**src/rtl/arb_pkg.sv**
```systemverilog
// Shared definitions for the parametrised arbiter: mode codes, FSM states and
// a constant-function clog2 for tools lacking $clog2.
package arb_pkg;

  localparam logic ARB_MODE_FIXED = 1'b0;
  localparam logic ARB_MODE_RR    = 1'b1;

  typedef enum logic {
    ARB_IDLE  = 1'b0,
    ARB_GRANT = 1'b1
  } arb_state_e;

  function automatic int clog2(input int value);
    int r;
    int x;
    r = 0;
    x = value - 1;
    while (x > 0) begin
      r = r + 1;
      x = x >> 1;
    end
    return r;
  endfunction

endpackage

```
**src/rtl/arb_rot_pick.sv**
```systemverilog
// Combinational rotating first-one picker: finds the first set request at or
// above 'start', wrapping to the lowest set request when none is found above.
module arb_rot_pick
  import arb_pkg::*;
#(
  parameter int N   = 4,
  parameter int IDW = 2
) (
  input  logic [N-1:0]   req,
  input  logic [IDW-1:0] start,
  output logic [N-1:0]   onehot,
  output logic [IDW-1:0] idx,
  output logic           any
);

  logic [N-1:0] hi_mask;
  logic [N-1:0] hi_req;
  logic [N-1:0] sel_req;

  genvar gi;
  generate
    for (gi = 0; gi < N; gi++) begin : g_mask
      assign hi_mask[gi] = (IDW'(gi) >= start);
    end
  endgenerate

  // Requests at/after start take precedence; otherwise wrap around to index 0.
  assign hi_req  = req & hi_mask;
  assign sel_req = (|hi_req) ? hi_req : req;
  assign any     = |req;

  always_comb begin
    onehot = '0;
    idx    = '0;
    for (int i = N - 1; i >= 0; i--) begin
      if (sel_req[i]) begin
        onehot    = '0;
        onehot[i] = 1'b1;
        idx       = IDW'(i);
      end
    end
  end

endmodule

```
**src/rtl/param_rr_priority_arbiter.sv**
```systemverilog
// N-way arbiter with runtime fixed/round-robin mode, grant hold while the
// owner keeps requesting, and an RR hold limit to prevent starvation.
module param_rr_priority_arbiter
  import arb_pkg::*;
#(
  parameter int N        = 4,
  parameter int HOLD_MAX = 8,
  localparam int IDW     = clog2(N)
) (
  input  logic           clk,
  input  logic           rst,
  input  logic           mode,
  input  logic [N-1:0]   req,
  output logic [N-1:0]   grnt,
  output logic           grnt_valid,
  output logic [IDW-1:0] grnt_id
);

  localparam int             HCW      = clog2(HOLD_MAX + 1);
  localparam logic [HCW-1:0] HOLD_LIM = HCW'(HOLD_MAX - 1);
  localparam logic [HCW-1:0] HOLD_SAT = HCW'(HOLD_MAX);
  localparam logic [IDW-1:0] PTR_TOP  = IDW'(N - 1);

  arb_state_e     state_q;
  logic [N-1:0]   grnt_q;
  logic           grnt_valid_q;
  logic [IDW-1:0] grnt_id_q;
  logic [HCW-1:0] hold_cnt_q;
  logic [IDW-1:0] rr_ptr_q;

  logic [IDW-1:0] start_d;
  logic [N-1:0]   pick_onehot;
  logic [IDW-1:0] pick_idx;
  logic           pick_any;
  logic           owner_req;
  logic           keep_owner;

  always_comb begin
    start_d = '0;
    if (mode == ARB_MODE_RR) begin
      start_d = (rr_ptr_q == PTR_TOP) ? '0 : rr_ptr_q + IDW'(1);
    end
  end

  arb_rot_pick #(
    .N  (N),
    .IDW(IDW)
  ) u_pick (
    .req   (req),
    .start (start_d),
    .onehot(pick_onehot),
    .idx   (pick_idx),
    .any   (pick_any)
  );

  // The owner keeps the grant unless it drops its request or hits the RR limit;
  // hold_cnt keeps counting in fixed mode so a later switch to RR can force a handover.
  assign owner_req  = |(req & grnt_q);
  assign keep_owner = (state_q == ARB_GRANT) && owner_req &&
                      ((mode == ARB_MODE_FIXED) || (hold_cnt_q < HOLD_LIM));

  always_ff @(posedge clk) begin
    if (rst) begin
      state_q      <= ARB_IDLE;
      grnt_q       <= '0;
      grnt_valid_q <= 1'b0;
      grnt_id_q    <= '0;
      hold_cnt_q   <= '0;
      rr_ptr_q     <= PTR_TOP;
    end else if (keep_owner) begin
      if (hold_cnt_q != HOLD_SAT) begin
        hold_cnt_q <= hold_cnt_q + HCW'(1);
      end
    end else if (pick_any) begin
      state_q      <= ARB_GRANT;
      grnt_q       <= pick_onehot;
      grnt_valid_q <= 1'b1;
      grnt_id_q    <= pick_idx;
      hold_cnt_q   <= '0;
      rr_ptr_q     <= pick_idx;
    end else begin
      state_q      <= ARB_IDLE;
      grnt_q       <= '0;
      grnt_valid_q <= 1'b0;
      grnt_id_q    <= '0;
      hold_cnt_q   <= '0;
    end
  end

  assign grnt       = grnt_q;
  assign grnt_valid = grnt_valid_q;
  assign grnt_id    = grnt_id_q;

endmodule
```
**config.mk**
```make
export PLATFORM = ihp-sg13g2
export DESIGN_NAME = param_rr_priority_arbiter
export DESIGN_NICKNAME = d
export VERILOG_FILES = /design/src/rtl/arb_pkg.sv /design/src/rtl/arb_rot_pick.sv /design/src/rtl/param_rr_priority_arbiter.sv
export SDC_FILE = /design/constraint.sdc
export NUM_CORES = 1
export LEC_CHECK = 0
export BUFFER_PORTS_ARGS = -buffer_cell sg13g2_buf_2
export CELL_PAD_IN_SITES_DETAIL_PLACEMENT = 0
export CELL_PAD_IN_SITES_GLOBAL_PLACEMENT = 2
export CORE_UTILIZATION = 38
export CTS_CLUSTER_SIZE = 7
export DETAILED_ROUTE_END_ITERATION = 7
export PLACE_DENSITY = 0.85
export SYNTH_ARGS = -nofsm -noshare
export SYNTH_HDL_FRONTEND = slang
export SYNTH_SLANG_ARGS = --single-unit
```
**constraint.sdc**
```tcl
create_clock -name clk -period 2.89 [get_ports clk]
set_input_delay 0.1445 -clock clk [delete_from_list [all_inputs] [get_ports clk]]
set_output_delay 0.1445 -clock clk [all_outputs]
set_load 0.02 [all_outputs]
```
# --- After elaboration in Yosys (flattened, before gate mapping) ---
# Cells that the tools add are included.
# W data, S select, Z words.
op_classes:
  n_reduce_logical: 8
  add_sub_neg: 2
  magnitude_cmp: 4
  bitwise_logic: 4
  mux: 14
  n_eq_ne: 2
op_table:
  columns: ["cell", "count"]
  rows:
  - ["$mux W4", 6]
  - ["$mux W2", 7]
  - ["$reduce_or A4 Y1", 3]
  - ["$and A4 B4 Y4", 2]
  - ["$add A4 B1 Y4 const B", 1]
  - ["$ge A1 B2 Y1 const A", 2]
  - ["$lt A4 B3 Y1 const B", 1]
  - ["$ne A4 B4 Y1 const B", 1]
  - ["$add A2 B1 Y2 const B", 1]
  - ["$eq A2 B2 Y1 const B", 1]
  - ["$ge A2 B2 Y1 const A", 1]
  - ["$logic_and A1 B1 Y1", 2]
  - ["$not A1 Y1", 2]
  - ["$reduce_and A2 Y1", 1]
  - ["$reduce_or A2 Y1", 1]
  - ["$logic_or A1 B1 Y1", 1]
  - ["$mux W1", 1]
word_totals:
  elab_cells: 39
  regBits: 13

# --- Depth between registers and ports, before layout ---
# Gate-level depths: netlist of the first run.
logic_depth:
  ltp_word: 12
  ltp_mapped: 7

# --- By module ---
# Synthesis of the first run repeated with hierarchy kept, for this count alone.
unflattened:
  hier_cells: 113
  hier_area_um2: 1663.7
by_module_without_submodules:
  columns: ["mod", "instances", "area_each_um2", "cells_per_inst"]
  rows:
  - ["param_rr_priority_arbiter", 1, 1371.6, 80]
  - ["arb_rot_pick", 1, 292.1, 33]

# --- Worst setup path before layout of the first run ---
# No wires, ideal clock.
synth_timing:
  kind: "register to register"
  start: "register hold_cnt_q[0]"
  end: "register hold_cnt_q[0]"
  required_ps: 2764
  period_less_slack_ps: 922
  arrival_ps: 796
  path_slack_ps: 1968
  setup_ps: 126
  stages_incl_launch_ff: 7
  cell_sequence: "dfrbpq_1 > and3_1 > o21ai_1 > and2_1 > buf_8 > nand2_2 > nor3_2"
synth_between:
  elab_chain_len: 5
  word_cells_on_any_way: 7
  cone_classes: "add/sub: 1; order compare: 1; eq/ne: 1; bitwise: 1; reduce/logical: 3"
synth_lines:
  columns: ["item", "line_no", "text"]
  rows:
  - ["from (decl)", "param_rr_priority_arbiter.sv:28", "logic [HCW-1:0] hold_cnt_q;"]
  - ["from (signal assigned)", "param_rr_priority_arbiter.sv:72", "hold_cnt_q <= hold_cnt_q + HCW'(1);"]
  - ["$lt A4 B3 Y1", "param_rr_priority_arbiter.sv:60", "((mode == ARB_MODE_FIXED) || (hold_cnt_q < HOLD_LIM));"]
  - ["$logic_or A1 B1 Y1", "param_rr_priority_arbiter.sv:60", null]
  - ["$logic_and A1 B1 Y1", "param_rr_priority_arbiter.sv:59", "assign keep_owner = (state_q == ARB_GRANT) && owner_req &&"]
  - ["$not A1 Y1 (no source line)", null, null]
  - ["$reduce_or A2 Y1 (no source line)", null, null]
# Several ways; a longest one is shown, not always the timed one.
# A chain may end at the register's enable or synchronous reset.

# --- Worst setup path after layout of the first run ---
# Same ends and word-level chain as after synthesis.

==> qor.csv, run 1 <==
stage,metric,value,unit
timing,Worst slew margin,0.9330,
routing,wl on Metal2,1380,um
global_route,initial antenna violation count,0,
routing,Metal3 wire length,1152,um
routing,DRT iter0 DRCs,43,
floorplanning,core outline area,0.003716,mm2
floorplanning,die width,97.08,um
power,pwr/cell area,225.2,mW/mm2
outcome,status,completed,
setup_path,cell at the slowest stage of the critical path,dfrbpq_1,
synthesis,largest family of logic cells by synthesized area,simple AND/OR/NAND/NOR gates,
timing,Slew @ Worst Pin,0.1679,ns
floorplanning,Site Rows,16,
routing,Via Count,712,
timing,Final period util,0.3636,
clocking,CTS tree,built,
setup_path,slowest cell delay on critical path,0.23,ns
clocking,CTS buffer count,3,
timing,Fin Clk Skew,0.004751,ns
power,Flop pwr share,0.695,
power,Leak,130.3,nW
timing,max-fanout violation count,0,
setup_path,critical path class,reg2reg,
synthesis,Simple-Gate Fraction of Synth Area,0.2615,
synthesis,Synth Register Bits,13,
power,Clk pwr share,0.162,
routing,wire length on Metal4,23,um
clocking,Hold Buf Count CTS,0,
timing,Fin. Hold Viols,0,
placement,Port Buffers,13,
synthesis,"top cells by area, synth","dfrbpq_1 (43%), a21oi_1 (5.6%), o21ai_1 (5.6%)",
routing,DRC viols,0,
timing,RSZ-0062 raised after global routing,false,
layout,final instance area,0.001638,mm2
setup_path,worst endpoint required time,2.94,ns
floorplanning,initial core utilization,0.3940,
layout,Fillers,253,
global_route,vias in the first global route,741,
layout,share of cells above drive strength 1,0.1600,
routing,drt pass-1 iters,4,
layout,Final Util,0.4409,
setup_path,CP Capture Type,flip-flop,
clocking,post-cts sizing count,0,
setup_path,crit path DAT,1.10,ns
floorplanning,die area,0.009424,mm2
power,P_int,293.7,uW
global_route,global-route wire length before repair,4305,um
clocking,postcts setup bufs,0,
min_path,Hold WC Path Type,in2reg,
clocking,CTS root buf,buf_2,
synthesis,"Seq/Total Area, Yosys",0.4350,
synthesis,post-synth cell types,26,
clocking,"Clk Latency, worst-skew pair",0.18,ns
routing,drt wl/cell,20.44,um
clocking,H-tree depth,1,
global_route,GRT overflow,0,
setup_path,CP startpoint kind,flip-flop,
layout,diode count,0,
routing,final WL,2555,um
setup_path,FF-to-FF setup slack,1.84,ns
synthesis,leading area contributor after synthesis,dfrbpq_1,
layout,nets@finish,133,
floorplanning,Well Taps,0,
timing,final setup violation count,0,
clocking,CTS sink cnt,13,
timing,maximum clock frequency,951.7,MHz
synthesis,Synth top area share,0.4350,
power,Sw Pwr,75.22,uW
power,Design Power,369.0,uW
floorplanning,io pins,14,
synthesis,Synth Flop Type,dfrbpq_1,
placement,routability cong.,0.4530,
routing,ANT nets after route,0,
synthesis,Ys Warns,1,
floorplanning,Die Span Y,97.08,um
routing,Via density,5.696,
synthesis,Gate Count Post-Synth,97,
timing,Final TNS setup,0,ns
synthesis,Compound-Gate Fraction of Synth Area,0.1883,
global_route,gr usage total,0.04300,
timing,Slew Limit Fails,0,
synthesis,Commonest cells post-synth,"dfrbpq_1 (13), nand2_1 (11), a21oi_1 (9), o21ai_1 (9), nor2_1 (7)",
global_route,largest net degree at the start of global routing,9,
placement,Detail Placement HPWL,2068,um
power,Sw Ratio,0.2038,
clocking,clk slew on worst S/H paths,0.08,ns
job,Max-Cap Viols,0,
power,Peak VDD IR,0.9905,mV
setup_path,critical path cell sequence,and3_1 -> o21ai_1 -> and2_1 -> nand2_2 -> nor3_2,
synthesis,"count leader, synth",dfrbpq_1,
placement,placed cell area,0.001606,mm2
synthesis,xor/xnor cell area share of the yosys netlist,0.02974,
clocking,CTS Buffer Depth,2,
synthesis,syn avg cell area,15.10,um2
power,combinational power share,0.143,
timing,Final min period,1.051,ns
synthesis,mux cell area share after synthesis,0,
layout,Area Growth Syn to Fin,11.90,%
synthesis,mapped cell area,0.001464,mm2
setup_path,CP max FO,6,
==> per-layer routing <==
| metal | vias up | global-route usage | share of wire |
|---|---|---|---|
| Metal5 | - | 0 | 0 |
| Metal4 | 0 | 0 | 0.0090 |
| Metal3 | 6 | 0.06512 | 0.45 |
| Metal2 | 318 | 0.1132 | 0.54 |
| Metal1 | 388 | - | - |
==> critical path: cells and delay by family, from the launching register on <==
kind	cells	cell delay [ns]
DFF	1	0.23
AOI/OAI and AO/OA	1	0.16
and+or+nand+nor	4	0.54
==> per-stage QoR <==
step	cells	hold slack (ns)	worst slack, ns
2_1_floorplan	109	0.1972	1.968
3_3_place_gp	121	0.2925	1.780
3_5_place_dp	121	0.2937	1.775
4_1_cts	125	0.1370	1.831
5_1_grt	125	0.1322	1.734
6_report	125	0.1360	1.839
==> kinds of logic (layout without fill, tap and decap cells) <==
group	count (synthesis)	count (layout)
other	1	13
buffers and inverters	10	26
XOR/XNOR	3	3
flip-flops	13	13
AND/OR/NAND/NOR	43	43
AO/OA/AOI/OAI	27	27
==> path summary, 6_finish.rpt <==
| kind | depth (start not counted) | endpoint | start |
|---|---|---|---|
| setup / recovery | 5 | hold_cnt_q[0]$_SDFFE_PP0P_ | hold_cnt_q[0]$_SDFFE_PP0P_ |
| hold / removal | 2 | grnt_id[1]$_SDFFE_PP0N_ | rst |
| setup reg to reg | 5 | hold_cnt_q[0]$_SDFFE_PP0P_ | hold_cnt_q[0]$_SDFFE_PP0P_ |
| hold reg to reg | 2 | grnt[3]$_SDFFE_PP0N_ | grnt[3]$_SDFFE_PP0N_ |
==> flip-flops by register name, summed over array words and instances (netlist names) <==
register    count
grnt            4
hold_cnt_q      4
grnt_id         2
rr_ptr_q        2
grnt_valid      1
==> power by group through the flow <==
stage                     Sequential, mW  Clock [mW]  Combinational (mW)
after global placement             0.262           0              0.0533
after global routing               0.257      0.0712              0.0601
after CTS                          0.256      0.0618              0.0530
after detailed placement           0.262           0              0.0529
final                              0.256      0.0597              0.0529
after floorplan                    0.264           0              0.0365
==> placed cells by master, fill, tap and decap left out <==
cell type	Yosys	routed
buf_2	0	16
dfrbpq_1	13	13
tiehi	1	13
nand2_1	11	11
o21ai_1	9	9
a21oi_1	9	9
inv_1	6	7
nor2_1	7	7
nand3_1	5	5
a22oi_1	4	4
and2_1	4	4
nand2b_1	4	4
buf_1	0	3
nand3b_1	2	2
nand2_2	2	2
or2_1	2	2
nand4_1	2	2
a221oi_1	2	2
xnor2_1	2	2
a21o_1	2	2
a21oi_2	1	1
and3_1	1	1
nor3_1	1	1
nor3_2	1	1
nor2b_1	1	1
xor2_1	1	1
==> cell type report <==
| cell class | count | area, um2 | area share |
|---|---|---|---|
| tie cells | 13 | 94.35 | 0.05759 |
| clock buffers | 3 | 27.22 | 0.01661 |
| multi-input cells | 73 | 702.2 | 0.4286 |
| flip-flops and latches | 13 | 636.9 | 0.3887 |
| repair buffers | 16 | 139.7 | 0.08527 |
| clock inverters | 1 | 5.443 | 0.003322 |
| inverters | 6 | 32.66 | 0.01993 |
Power figures use the tool's default switching activity.
==> inputs of run 2 (changes only) <==
ABC_AREA = 1   (was default)
CORE_UTILIZATION = 34   (was 38)
PLACE_DENSITY = 0.79   (was 0.85)
clock period = 0.98 ns   (was 2.89 ns; I/O delays follow)
==> qor.csv, run 2 <==
stage,metric,value,unit,change
outcome,status,finished with violations,,was completed
outcome,failing checks,setup timing,,
synthesis,"Seq/Total Area, Yosys",0.4769,,was 0.4350
power,Clk pwr share,0.161,,was 0.162
layout,share of cells above drive strength 1,0.3691,,was 0.1600
routing,Metal3 wire length,1097,um,was 1152 um
layout,Fillers,247,,was 253
timing,max-fanout violation count,0,,unchanged
routing,DRT iter0 DRCs,54,,was 43
layout,diode count,0,,unchanged
timing,maximum clock frequency,955.5,MHz,was 951.7 MHz
synthesis,Commonest cells post-synth,"nand2_1 (20), dfrbpq_1 (13), nand2_2 (10)",,"was dfrbpq_1 (13), nand2_1 (11), a21oi_1 (9), o21ai_1 (9), nor2_1 (7)"
setup_path,critical path class,reg2reg,,unchanged
layout,nets@finish,157,,was 133
global_route,GRT overflow,0,,unchanged
synthesis,"top cells by area, synth","dfrbpq_1 (48%), nand2_1 (11%), nand2_2 (8.2%)",,"was dfrbpq_1 (43%), a21oi_1 (5.6%), o21ai_1 (5.6%)"
power,combinational power share,0.167,,was 0.143
power,Sw Ratio,0.2093,,was 0.2038
clocking,CTS sink cnt,13,,unchanged
timing,final setup violation count,8,,was 0
layout,Final Util,0.4947,,was 0.4409
timing,Final TNS setup,-0.4024,ns,was 0 ns
timing,RSZ-0062 raised after global routing,true,,was false
global_route,largest net degree at the start of global routing,8,,was 9
global_route,Metal2 usage,0.1001,,was 0.1132
setup_path,crit path DAT,1.11,ns,was 1.10 ns
job,Max-Cap Viols,0,,unchanged
floorplanning,io pins,14,,unchanged
global_route,global-route wire length before repair,4075,um,was 4305 um
routing,ANT nets after route,0,,unchanged
timing,Worst slew margin,0.9384,,was 0.9330
power,P_int,894.7,uW,was 293.7 uW
synthesis,post-synth cell types,21,,was 26
synthesis,Ys Warns,1,,unchanged
routing,Via density,4.658,,was 5.696
clocking,Hold Buf Count CTS,0,,unchanged
synthesis,mapped cell area,0.001335,mm2,was 0.001464 mm2
floorplanning,die width,97.67,um,was 97.08 um
clocking,CTS Buffer Depth,2,,unchanged
global_route,grt Metal3 use,0.06374,,was 0.06512
routing,final WL,2432,um,was 2555 um
synthesis,Synth Register Bits,13,,unchanged
global_route,initial antenna violation count,0,,unchanged
clocking,H-tree depth,1,,unchanged
floorplanning,die area,0.009539,mm2,was 0.009424 mm2
placement,Detail Placement HPWL,1928,um,was 2068 um
floorplanning,core outline area,0.003774,mm2,was 0.003716 mm2
placement,Port Buffers,13,,unchanged
timing,Slew Limit Fails,0,,unchanged
timing,Final WS setup,-0.06658,ns,was 1.839 ns
clocking,CTS root buf,buf_2,,unchanged
global_route,vias in the first global route,739,,was 741
layout,most frequent cells in the layout,"buf_1 (26), nand2_1 (18), buf_2 (16)",,"was buf_2 (16), dfrbpq_1 (13), tiehi (13)"
setup_path,CP Capture Type,flip-flop,,unchanged
timing,Fin Clk Skew,0.0003684,ns,was 0.004751 ns
routing,drt pass-1 iters,4,,unchanged
synthesis,Synth top area share,0.4769,,was 0.4350
timing,Slew @ Worst Pin,0.1544,ns,was 0.1679 ns
power,Design Power,1.132,mW,was 369.0 uW
synthesis,"count leader, synth",nand2_1,,was dfrbpq_1
floorplanning,Site Rows,16,,unchanged
placement,Post-Place Cells,134,,was 121
timing,Fin. Hold Viols,0,,unchanged
layout,Area Growth Syn to Fin,39.81,%,was 11.90%
timing,Final period util,1.068,,was 0.3636
setup_path,CP max FO,5,,was 6
power,Sw Pwr,236.9,uW,was 75.22 uW
synthesis,Gate Count Post-Synth,92,,was 97
routing,drt wl/cell,16.32,um,was 20.44 um
clocking,clk slew on worst S/H paths,0.08,ns,about the same
min_path,Hold WC Path Type,in2reg,,unchanged
synthesis,syn avg cell area,14.52,um2,was 15.10 um2
clocking,CTS buffer count,3,,unchanged
floorplanning,initial core utilization,0.3538,,was 0.3940
global_route,Top Usage Layer GRT,Metal2,,unchanged
power,Flop pwr share,0.671,,was 0.695
timing,final hold slack,0.03693,ns,was 0.1360 ns
global_route,GR Metal4 Demand/Resource,0,,unchanged
synthesis,Synth Flop Type,dfrbpq_1,,unchanged
placement,routability cong.,0.4720,,was 0.4530
setup_path,worst endpoint required time,1.04,ns,was 2.94 ns
routing,Via Count,694,,was 712
routing,DRC viols,0,,unchanged
global_route,gr usage total,0.03981,,was 0.04300
routing,wire length on Metal4,10,um,was 23 um
layout,Non-Filler Instances,149,,was 125
clocking,"Clk Latency, worst-skew pair",0.18,ns,about the same
floorplanning,Die Span Y,97.67,um,was 97.08 um
timing,Final min period,1.047,ns,was 1.051 ns
layout,"most common cell after layout, fill and taps aside",buf_1,,was buf_2
routing,wl on Metal2,1324,um,was 1380 um
synthesis,leading area contributor after synthesis,dfrbpq_1,,unchanged
power,Leak,124.6,nW,was 130.3 nW
power,Peak VDD IR,4.085,mV,was 0.9905 mV
setup_path,CP startpoint kind,flip-flop,,unchanged
clocking,CTS tree,built,,unchanged
floorplanning,Well Taps,0,,unchanged
power,pwr/cell area,606.2,mW/mm2,was 225.2 mW/mm2
run 2: cell families after synthesis:
| kind of cell | count (synthesis) | share of synthesized area |
|---|---|---|
| compound gates | 14 | 0.1141 |
| buf+inv | 15 | 0.07201 |
| flops | 13 | 0.4769 |
| other cells | 1 | 0.005435 |
| simple gates | 49 | 0.3315 |
run 2: worst max-delay path: stages (launching register included):
cell and delay (ns):
dfrbpq_2 0.22, nand3b_1 0.15, nand2_1 0.08, nand3_1 0.12, nand2_2 0.07, a21oi_2 0.10
nor3_2 0.11, nor2b_1 0.05, nand2_1 0.04
run 2: through the flow:
step	cell area (um2)	setup WS (ns)
after global placement	1680	-0.03489
after floorplan	1422	0.007598
final	1867	-0.06658
after CTS	1787	-0.08426
after detailed placement	1680	-0.06745
after global routing	1867	-0.1545
run 2: repair_timing:
action | 4_1_cts | 5_1_grt
setup endpoints to repair | 9 | 13
resized for setup | 4 | 11
setup buffers | 9 | 3
pin swaps | 6 | 6
run 2: path summary, 6_finish.rpt:
check / endpoint / cells past startpoint / start / slack (ns)
setup / recovery: grnt_id[0]$_SDFFE_PP0N_ / 8 / rr_ptr_q[0]$_SDFFE_PP1P_ / -0.07
hold / removal: grnt_valid$_SDFFE_PP0N_ / 2 / rst / 0.04
setup reg to reg: grnt_id[0]$_SDFFE_PP0N_ / 8 / rr_ptr_q[0]$_SDFFE_PP1P_ / -0.07
hold reg to reg: hold_cnt_q[3]$_SDFFE_PP0P_ / 1 / hold_cnt_q[3]$_SDFFE_PP0P_ / 0.28
run 2: final cells by class:
type | count | area [um2] | area share
multi-input cells | 63 | 644.1 | 0.3450
inverters | 15 | 101.6 | 0.05442
flip-flops and latches | 13 | 640.5 | 0.3431
repair buffers | 41 | 353.8 | 0.1895
tie cells | 13 | 94.35 | 0.05053
clock buffers | 3 | 27.22 | 0.01458
clock inverters | 1 | 5.443 | 0.002915
run 2: power groups by stage:
stage / sequential, mW / clock (mW) / combinational [mW]
3_3_place_gp: 0.772 / 0 / 0.162
4_1_cts: 0.759 / 0.191 / 0.177
6_report: 0.760 / 0.182 / 0.190
2_1_floorplan: 0.785 / 0 / 0.0795
5_1_grt: 0.759 / 0.212 / 0.214
3_5_place_dp: 0.774 / 0 / 0.162
run 2: routing by layer:
metal   vias up  part of all wire
Metal3        6              0.45
Metal2      287              0.54
Metal5        -                 0
Metal1      401                 -
Metal4        0            0.0041
==> inputs of run 3 (changes only) <==
BUFFER_PORTS_ARGS = default   (was -buffer_cell sg13g2_buf_2)
CORE_AREA = 18 18 81 84   (was default)
CORE_UTILIZATION = default   (was 34)
DIE_AREA = 0 0 99 102   (was default)
DONT_BUFFER_PORTS = 1   (was default)
PLACE_DENSITY = 0.73   (was 0.79)
==> qor.csv, run 3 (same netlist as run 2, synthesis figures left out) <==
stage,metric,value,unit,change
outcome,status,finished with violations,,unchanged
outcome,failing checks,setup timing,,unchanged
layout,diode count,0,,unchanged
timing,RSZ-0062 raised after global routing,true,,unchanged
layout,Non-Filler Instances,138,,was 149
routing,drt wl/cell,17.54,um,was 16.32 um
floorplanning,die area,0.01010,mm2,was 0.009539 mm2
clocking,CTS sink cnt,13,,unchanged
routing,ANT nets after route,0,,unchanged
setup_path,reg2reg path depth,8,,unchanged
timing,Fin Clk Skew,0.006035,ns,was 0.0003684 ns
clocking,"Clk Latency, worst-skew pair",0.17,ns,was 0.18 ns
setup_path,worst reg2reg path startpoint,rr_ptr_q[0]$_SDFFE_PP1P_,,unchanged
timing,Worst slew margin,0.9410,,was 0.9384
floorplanning,Site Rows,17,,was 16
routing,DRC viols,0,,unchanged
timing,Final WS setup,-0.06152,ns,was -0.06658 ns
setup_path,CP max FO,5,,unchanged
min_path,HP Start,rst,,unchanged
placement,placed cell area,0.001584,mm2,was 0.001680 mm2
layout,"most common cell after layout, fill and taps aside",buf_1,,unchanged
placement,Detail Placement HPWL,1933,um,was 1928 um
floorplanning,Well Taps,0,,unchanged
power,pwr/cell area,622.2,mW/mm2,was 606.2 mW/mm2
layout,final instance area,0.001755,mm2,was 0.001867 mm2
global_route,global-route wire length before repair,3693,um,was 4075 um
layout,most frequent cells in the layout,"buf_1 (26), nand2_1 (18), tiehi (13)",,"was buf_1 (26), nand2_1 (18), buf_2 (16)"
clocking,H-tree depth,1,,unchanged
layout,share of cells above drive strength 1,0.2826,,was 0.3691
setup_path,worst endpoint required time,1.05,ns,was 1.04 ns
layout,nets@finish,146,,was 157
layout,Final Util,0.4376,,was 0.4947
global_route,vias in the first global route,658,,was 739
floorplanning,core outline area,0.004010,mm2,was 0.003774 mm2
timing,final hold slack,0.03783,ns,was 0.03693 ns
min_path,Hold WC Path Type,in2reg,,unchanged
global_route,gr usage total,0.03369,,was 0.03981
global_route,initial antenna violation count,0,,unchanged
timing,Final period util,1.063,,was 1.068
routing,final WL,2420,um,was 2432 um
placement,Post-Place Cells,124,,was 134
placement,routability cong.,0.4590,,was 0.4720
min_path,Hold EP,grnt[2]$_SDFFE_PP0N_,,was grnt_valid$_SDFFE_PP0N_
layout,Fillers,267,,was 247
timing,max-fanout violation count,0,,unchanged
global_route,GRT overflow,0,,unchanged
floorplanning,io pins,14,,unchanged
routing,Via Count,655,,was 694
floorplanning,die width,99,um,was 97.67 um
setup_path,CP Capture Type,flip-flop,,unchanged
global_route,largest net degree at the start of global routing,8,,unchanged
layout,Area Growth Syn to Fin,31.39,%,was 39.81%
timing,Slew @ Worst Pin,0.1479,ns,was 0.1544 ns
floorplanning,Die Span Y,102,um,was 97.67 um
clocking,CTS tree,built,,unchanged
setup_path,CP startpoint kind,flip-flop,,unchanged
power,Peak VDD IR,4.860,mV,was 4.085 mV
timing,final setup violation count,12,,was 8
power,Leak,145.7,nW,was 124.6 nW
clocking,CTS buffer count,3,,unchanged
routing,drt pass-1 iters,3,,was 4
min_path,Hold Path Depth,3,,was 2
routing,DRT iter0 DRCs,19,,was 54
power,Design Power,1.092,mW,was 1.132 mW
setup_path,crit path DAT,1.11,ns,about the same
clocking,CTS root buf,buf_2,,unchanged
placement,Port Buffers,0,,was 13
timing,Fin. Hold Viols,0,,unchanged
timing,maximum clock frequency,960.1,MHz,was 955.5 MHz
timing,Slew Limit Fails,0,,unchanged
setup_path,critical path class,reg2reg,,unchanged
job,Max-Cap Viols,0,,unchanged
setup_path,FF-to-FF setup slack,-0.06,ns,was -0.07 ns
timing,Final TNS setup,-0.4216,ns,was -0.4024 ns
clocking,CTS Buffer Depth,2,,unchanged
floorplanning,initial core utilization,0.3330,,was 0.3538
timing,Final min period,1.042,ns,was 1.047 ns
routing,Via density,4.746,,was 4.658
clocking,clk slew on worst S/H paths,0.08,ns,about the same
placement,dpl ws,-0.04610,ns,was -0.06745 ns
setup_path,worst reg2reg path endpoint,grnt[1]$_SDFFE_PP0N_,,was grnt_id[0]$_SDFFE_PP0N_
[run 3: changes by cell type in the layout (fill, tap and decap cells not counted), moves of 2 or more]
cell           change
a21oi_1            +3
a21oi_2            -3
buf_2             -12
dlygate4sd3_1      +2
inv_2              -2
[run 3: critical path, stage by stage (launching register included)]
cell      delay (ns)
dfrbpq_2        0.22
nand3b_1        0.14
nand2_1         0.07
nand3_1         0.10
nand2_2         0.06
a21oi_2         0.09
buf_1           0.09
nor3_2          0.09
nand2b_1        0.09
[run 3: area by class of cell]
cell class	count	area (um2)	area share
Timing Repair Buffer	30	254.0	0.1448
Sequential cell	13	642.3	0.3661
Inverter	15	103.4	0.05895
Clock buffer	3	27.22	0.01551
Multi-Input combinational cell	63	627.8	0.3578
Clock inverter	1	5.443	0.003102
Tie cell	13	94.35	0.05377
[run 3: worst max-delay path by stage]
stage / from / to / slack (ns) / cells after the start
2_1_floorplan: grnt[1]$_SDFFE_PP0N_ / grnt_id[0]$_SDFFE_PP0N_ / 0.008 / 9
3_3_place_gp: grnt[1]$_SDFFE_PP0N_ / grnt_id[0]$_SDFFE_PP0N_ / -0.05 / 10
3_5_place_dp: grnt[1]$_SDFFE_PP0N_ / hold_cnt_q[1]$_SDFFE_PP0P_ / -0.05 / 9
4_1_cts: grnt[1]$_SDFFE_PP0N_ / hold_cnt_q[1]$_SDFFE_PP0P_ / -0.08 / 9
5_1_grt: grnt[1]$_SDFFE_PP0N_ / grnt_id[0]$_SDFFE_PP0N_ / -0.17 / 10
6_report: rr_ptr_q[0]$_SDFFE_PP1P_ / grnt[1]$_SDFFE_PP0N_ / -0.06 / 8
[run 3: where the power goes]
part	internal (mW)	switching, mW	total [mW]
Combinational	0.0648	0.0873	0.152
Clock	0.0647	0.108	0.173
Sequential	0.748	0.0189	0.767
[run 3: repair_timing]
action | CTS | global route
setup buffers | 0 | 8
resized for setup | 4 | 8
pin swaps | 1 | 7
hold buffers | 2 | 0
endpoints found under the setup margin | 12 | 13
hold endpoints to repair | 5 | 0
[run 3: per-layer routing]
| metal | GRT usage | wire [um] | up-vias |
|---|---|---|---|
| Metal5 | 0 | 0 | - |
| Metal4 | 0 | 21 | 0 |
| Metal3 | 0.04980 | 968 | 2 |
| Metal2 | 0.08886 | 1430 | 272 |
| Metal1 | - | - | 381 |
